$ cat src/rtl/param_universal_shift_register_if.sv
// Bus bundle for the universal shift register: op/data/burst controls in, register state out.
interface param_universal_shift_register_if #(
  parameter int unsigned WIDTH = 8,
  parameter int unsigned CNT_W = 4
);
  logic [2:0]       op;
  logic             serial_in;
  logic [WIDTH-1:0] parallel_in;
  logic             start;
  logic [CNT_W-1:0] burst_len;
  logic [WIDTH-1:0] parallel_out;
  logic             serial_out;
  logic             busy;
  logic             done;

  modport master (
    output op, serial_in, parallel_in, start, burst_len,
    input  parallel_out, serial_out, busy, done
  );

  modport slave (
    input  op, serial_in, parallel_in, start, burst_len,
    output parallel_out, serial_out, busy, done
  );
endinterface

$ cat src/rtl/param_universal_shift_register.sv
// WIDTH-bit universal shift register (shift/rotate/load/hold) with a counted burst engine
// that repeats one latched op burst_len times under a start/busy/done handshake.
module param_universal_shift_register #(
  parameter int unsigned WIDTH = 8,
  parameter int unsigned CNT_W = 4
) (
  input  logic                          clk,
  input  logic                          reset,
  param_universal_shift_register_if.slave bus
);

  localparam logic [2:0] OP_HOLD = 3'b000;
  localparam logic [2:0] OP_SHL  = 3'b001;
  localparam logic [2:0] OP_SHR  = 3'b010;
  localparam logic [2:0] OP_ASR  = 3'b011;
  localparam logic [2:0] OP_ROL  = 3'b100;
  localparam logic [2:0] OP_ROR  = 3'b101;
  localparam logic [2:0] OP_LOAD = 3'b110;

  typedef enum logic {IDLE, BURST} state_t;

  state_t           state;
  logic [2:0]       burst_op;
  logic [CNT_W-1:0] rem;
  logic [WIDTH-1:0] q;
  logic             so;
  logic             busy_q;
  logic             done_q;

  logic [2:0]       act_op;
  logic [WIDTH-1:0] q_nxt;
  logic             so_nxt;

  // Data-path result of whichever op is active this cycle (live op in IDLE, latched op in BURST).
  always_comb begin
    act_op = (state == BURST) ? burst_op : bus.op;
    q_nxt  = q;
    so_nxt = so;
    case (act_op)
      OP_SHL:  begin q_nxt = {q[WIDTH-2:0], bus.serial_in}; so_nxt = q[WIDTH-1]; end
      OP_SHR:  begin q_nxt = {bus.serial_in, q[WIDTH-1:1]}; so_nxt = q[0];       end
      OP_ASR:  begin q_nxt = {q[WIDTH-1], q[WIDTH-1:1]};    so_nxt = q[0];       end
      OP_ROL:  begin q_nxt = {q[WIDTH-2:0], q[WIDTH-1]};    so_nxt = q[WIDTH-1]; end
      OP_ROR:  begin q_nxt = {q[0], q[WIDTH-1:1]};          so_nxt = q[0];       end
      OP_LOAD: q_nxt = bus.parallel_in;
      OP_HOLD: ;
      default: ;
    endcase
  end

  // Control FSM and data registers; start wins over op on the launching edge.
  always_ff @(posedge clk or posedge reset) begin
    if (reset) begin
      state    <= IDLE;
      burst_op <= OP_HOLD;
      rem      <= '0;
      q        <= '0;
      so       <= 1'b0;
      busy_q   <= 1'b0;
      done_q   <= 1'b0;
    end else begin
      done_q <= 1'b0;
      case (state)
        IDLE: begin
          if (bus.start) begin
            state    <= BURST;
            burst_op <= bus.op;
            rem      <= bus.burst_len;
            busy_q   <= 1'b1;
          end else begin
            q  <= q_nxt;
            so <= so_nxt;
          end
        end
        BURST: begin
          if (rem != '0) begin
            q   <= q_nxt;
            so  <= so_nxt;
            rem <= rem - CNT_W'(1);
          end else begin
            state  <= IDLE;
            busy_q <= 1'b0;
            done_q <= 1'b1;
          end
        end
        default: state <= IDLE;
      endcase
    end
  end

  assign bus.parallel_out = q;
  assign bus.serial_out   = so;
  assign bus.busy         = busy_q;
  assign bus.done         = done_q;

endmodule

$ cat src/flat_wrapper.sv
// flat-port wrapper written by rule: the top's interface ports become plain ports
module param_universal_shift_register_flat 
#(
  parameter int unsigned WIDTH = 8,
  parameter int unsigned CNT_W = 4
)
  (clk, reset, bus_op, bus_serial_in, bus_parallel_in, bus_start, bus_burst_len, bus_parallel_out, bus_serial_out, bus_busy, bus_done);
  param_universal_shift_register_if #(.WIDTH(WIDTH), .CNT_W(CNT_W)) bus_i ();
  input  logic clk;
  input  logic reset;
  input wire logic [$bits(bus_i.op)-1:0] bus_op;
  input wire logic [$bits(bus_i.serial_in)-1:0] bus_serial_in;
  input wire logic [$bits(bus_i.parallel_in)-1:0] bus_parallel_in;
  input wire logic [$bits(bus_i.start)-1:0] bus_start;
  input wire logic [$bits(bus_i.burst_len)-1:0] bus_burst_len;
  output wire logic [$bits(bus_i.parallel_out)-1:0] bus_parallel_out;
  output wire logic [$bits(bus_i.serial_out)-1:0] bus_serial_out;
  output wire logic [$bits(bus_i.busy)-1:0] bus_busy;
  output wire logic [$bits(bus_i.done)-1:0] bus_done;
  assign bus_i.op = bus_op;
  assign bus_i.serial_in = bus_serial_in;
  assign bus_i.parallel_in = bus_parallel_in;
  assign bus_i.start = bus_start;
  assign bus_i.burst_len = bus_burst_len;
  assign bus_parallel_out = bus_i.parallel_out;
  assign bus_serial_out = bus_i.serial_out;
  assign bus_busy = bus_i.busy;
  assign bus_done = bus_i.done;
  param_universal_shift_register #(.WIDTH(WIDTH), .CNT_W(CNT_W)) u_core (.clk(clk), .reset(reset), .bus(bus_i));
endmodule
$ cat config.mk
export PLATFORM = ihp-sg13g2
export DESIGN_NAME = param_universal_shift_register_flat
export DESIGN_NICKNAME = d
export VERILOG_FILES = /design/src/rtl/param_universal_shift_register_if.sv /design/src/rtl/param_universal_shift_register.sv /design/src/flat_wrapper.sv
export SDC_FILE = /design/constraint.sdc
export NUM_CORES = 1
export LEC_CHECK = 0
export ABC_CLOCK_PERIOD_IN_PS = 1100
export BUFFER_PORTS_ARGS = -buffer_cell sg13g2_buf_4
export CAP_MARGIN = 10
export CORE_MARGIN = 30
export CORE_UTILIZATION = 50
export CTS_BUF_LIST = sg13g2_buf_4
export DETAILED_ROUTE_END_ITERATION = 10
export GPL_TIMING_DRIVEN = 0
export HOLD_SLACK_MARGIN = 0.03
export PLACE_DENSITY = 0.8
export SYNTH_ARGS = -nofsm -noshare
export SYNTH_HDL_FRONTEND = slang
export SYNTH_SLANG_ARGS = --single-unit
$ cat constraint.sdc
create_clock -name clk -period 1.1 [get_ports clk]
set_input_delay 0.22 -clock clk [delete_from_list [all_inputs] [get_ports clk]]
set_output_delay 0.22 -clock clk [all_outputs]
set_load 0.02 [all_outputs]
==> results.txt <==
CTS built an H-tree with a depth of 2. The number of DRC markers after the initial detailed-route iteration is approximately 90. The portion of total power attributed to sequential cells is 0.355. The clock tree root driver cell is sg13g2_buf_4. By area the synthesized netlist is led by sg13g2_dfrbpq_1 (46%), sg13g2_mux2_1 (15%), sg13g2_a221oi_1 (5.0%), sg13g2_a21oi_1 (4.0%), sg13g2_nor2_1 (3.6%).

In this run the tool buffered the top-level ports with 29 buffer cells. The worst setup path is captured at a flip-flop. After floorplanning, the core was sized to cover about 3800 sq um. The worst relative slew slack is 0.911. For this run, the number of Yosys warnings is 1. The final critical-path share of the clock period is 1.12. The number of nets handed over by synthesis was about 140.

No sink is reached through more buffers than the 2 on the longest clock path. The insertion delay to the later sink of the worst-skew pair is between 150 and 200 ps. The area growth from synthesis to layout is 45.5%. The final critical path time including I/O delays and setup came out at ~1200 ps. The worst setup margin came out at -135 ps. The multi-input logic area is approximately 1000 sq um. The final layout contains routed wiring with a total length of approximately 5200 um.

Dividing the detail-routed via count by the number of cells gives approximately 6.3. The via count of the first global-routing pass is roughly 1000. The count of nets left with antenna violations once routing finished came out at 0. Leaving out fill and tap cells, the most frequent cell in the layout is sg13g2_buf_4.

The total cell area at the placement stage is 2500 sq um. The number of placement rows is 16. Summed over all nets, the switching power comes to around 1.5 mW. The hold violation total from the final report was 0. The actual transition at the worst max-transition pin came out at about 220 ps.

The total via count in the routed design came out at about 1100. Clock skew on the completed layout was measured at 3.41 ps. After synthesis the netlist holds a flip-flop and latch count of 19.

The number of max-fanout violations in the final report came to 0. Clock tree synthesis inserted a total of 5 buffers. The number of iterations in the first detailed-routing pass came out at 4. The flow ran to the end, but the final reports show violations. The top-area cell type share of the netlist area came out at 0.460.

The critical path in this run is classified as flip-flop to flip-flop. The sequential cell area fraction in the yosys report is 0.460. The mean routed wirelength per cell is approximately 29 um. The data arrival time of the critical path is between 1000 and 1500 ps.

The distinct cell type count after synthesis is 26. The part of the total power dissipated in the clock network is 0.075. The placed wire-length estimate after detailed placement is ~3400 um. The number of nets in the final layout is between 150 and 200. The number of endpoints failing setup at the final stage is 9. The highest net fanout along the worst path is 7. The post-synthesis area per instance is roughly 17 sq um. The cell leakage power came out at between 80 and 90 nW. The areal power density over the cells is roughly 1500 nW/um^2. During tapcell insertion the tool placed 0 well taps. Summed over all layers, the global routing overflow is 0. The worst vdd rail ir drop is ~17000 uV. The initial antenna violation count came out at 0. The top cell types in the final layout, fill and taps aside, are sg13g2_buf_4 (36), sg13g2_dfrbpq_1 (18), sg13g2_mux2_1 (17). The largest net degree at the start of global routing is 9. The clock slew at the register clock pins of the worst setup and hold paths is 40 ps.

In this run, placement finished with an instance count of 156. The checks that failed: setup timing. The starting utilization of the core area is 0.528. The congestion estimate from routability-driven global placement came to approximately 0.52. Before CTS, the worst setup slack after placement is -343 ps. Static timing analysis puts the maximum clock frequency at 0.810 GHz. The post-synthesis cell area is approximately 2000 sq um. Setup repair after global routing could not meet its margin everywhere. The die span in x is roughly 120 um.

The sink count of the clock tree came out at 19. For the worst setup path, the data required time is approximately 1200 ps. The path class of the lowest-slack min-delay path is input pin to flip-flop. Fill cells in the final layout number between 100 and 150.

The global-route wire length before repair is between 6000 and 7000 um. The area taken by flip-flops and latches is around 930 sq um. The aggregate global-route resource usage is 0.0415. The internal power came out at a little over 3 mW. The number of inserted diodes is 0. The worst setup path is launched from a flip-flop. The completed layout was analyzed and its total power is 4.55 mW. The final routed DRC violation total is 0. After routing the design area is between 2000 and 3000 sq um. TritonCTS built the clock tree. The combinational cell fraction of total power came out at 0.570. The max-slew violation total from the final report is 0.

The floorplan step defined a die boundary enclosing 15300 sq um. The die extent in y is approximately 120 um. The finished layout holds ~180 standard cells, fillers aside. The count of max-cap constraint violations came out at 0. Of the cells placed in the final design, the portion with a size suffix greater than 1 is 0.331.

The cell type contributing the most total cell area after synthesis is sg13g2_dfrbpq_1. The number of top-level pins is 30. Synthesis produced a netlist whose cell count is 120. Of the total power, the share spent switching nets is 0.326.
==> routing by layer <==
metal,global-route usage,up-vias,wire length [um]
Metal1,-,557,-
Metal2,0.113,524,2750
Metal3,0.0582,58,2040
Metal4,0.00148,2,394
Metal5,0,-,20
==> metrics by stage <==
stage / hold slack (ps) / utilization / TNS, ps
5_1_grt: 216 / 0.769 / -1540
6_report: 221 / 0.769 / -1070
4_1_cts: 216 / 0.723 / -482
2_1_floorplan: 298 / - / 0
3_5_place_dp: 280 / 0.652 / -2490
3_3_place_gp: 281 / 0.639 / -977
==> final timing paths <==
check	slack [ps]	startpoint	end	depth (start not counted)
setup reg to reg	-130	u_core.state$_DFF_PP0_	u_core.bus.parallel_out[6]$_DFFE_PP0P_	7
max in group asynchronous	420	reset	u_core.bus.parallel_out[6]$_DFFE_PP0P_	4
min in group asynchronous	400	reset	u_core.bus.parallel_out[3]$_DFFE_PP0P_	3
setup / recovery	-130	u_core.state$_DFF_PP0_	u_core.bus.parallel_out[6]$_DFFE_PP0P_	7
hold reg to reg	310	u_core.bus.busy$_DFFE_PP0P_	u_core.bus.busy$_DFFE_PP0P_	2
hold / removal	220	bus_burst_len[3]	u_core.rem[3]$_DFFE_PP0P_	3
==> critical path: stages, from the launching register on <==
cell	delay (ps)
sg13g2_dfrbpq_2	210
sg13g2_buf_1	80
sg13g2_mux2_1	170
sg13g2_buf_8	90
sg13g2_or3_1	170
sg13g2_nand3_1	70
sg13g2_buf_4	140
sg13g2_mux2_1	180
==> final cells by class <==
class,count,area share
Multi-Input combinational cell,82,0.339
Sequential cell,19,0.317
Timing Repair Buffer,54,0.251
Buffer,5,0.0394
Clock buffer,5,0.0246
Inverter,13,0.0240
Clock inverter,3,0.00554
==> registers in the layout, summed over array words and instances (netlist names) <==
signal                   flops
u_core.bus.done              1
u_core.burst_op              3
u_core.rem                   4
u_core.bus.busy              1
u_core.state                 1
u_core.bus.serial_out        1
u_core.bus.parallel_out      8
==> cell usage after synthesis <==
library cell	n
sg13g2_or3_1	2
sg13g2_nor2b_1	4
sg13g2_mux2_2	1
sg13g2_nand2_1	4
sg13g2_buf_1	1
sg13g2_and2_1	1
sg13g2_nor4_1	1
sg13g2_xor2_1	1
sg13g2_nor3_1	4
sg13g2_xnor2_1	1
sg13g2_buf_2	3
sg13g2_buf_8	1
sg13g2_nor2_1	10
sg13g2_a221oi_1	7
sg13g2_nand3b_1	1
sg13g2_o21ai_1	7
sg13g2_a22oi_1	2
sg13g2_inv_1	13
sg13g2_nand3_1	4
sg13g2_nand2b_1	4
sg13g2_dfrbpq_1	19
sg13g2_buf_4	1
sg13g2_mux2_1	17
sg13g2_a21oi_1	9
sg13g2_or2_1	1
sg13g2_nand2_2	1
==> logic make-up (layout without fill, tap and decap cells) <==
logic type	count (synthesis)	after routing	share of synthesized area
and+or+nand+nor	37	37	0.160
AOI/OAI and AO/OA	25	25	0.133
DFF	19	19	0.460
buffers and inverters	19	80	0.0708
muxes	18	18	0.162
xor gates and xnor gates	2	2	0.0143
==> power groups by stage <==
stage,combinational [mW],sequential [mW],clock [mW]
final,2.59,1.62,0.340
after global routing,2.74,1.64,0.378
after CTS,2.15,1.61,0.345
after detailed placement,1.82,1.62,0
after global placement,1.74,1.59,0
after floorplan,1.23,1.65,0
==> what timing repair did <==
| action | CTS | global route |
|---|---|---|
| setup buffers | 13 | 6 |
| endpoints found under the setup margin | 9 | 9 |
| pin swaps | 9 | 9 |
| hold buffers | 0 | 0 |
| resized for setup | 16 | 12 |
(Power assumes the default switching activity.)
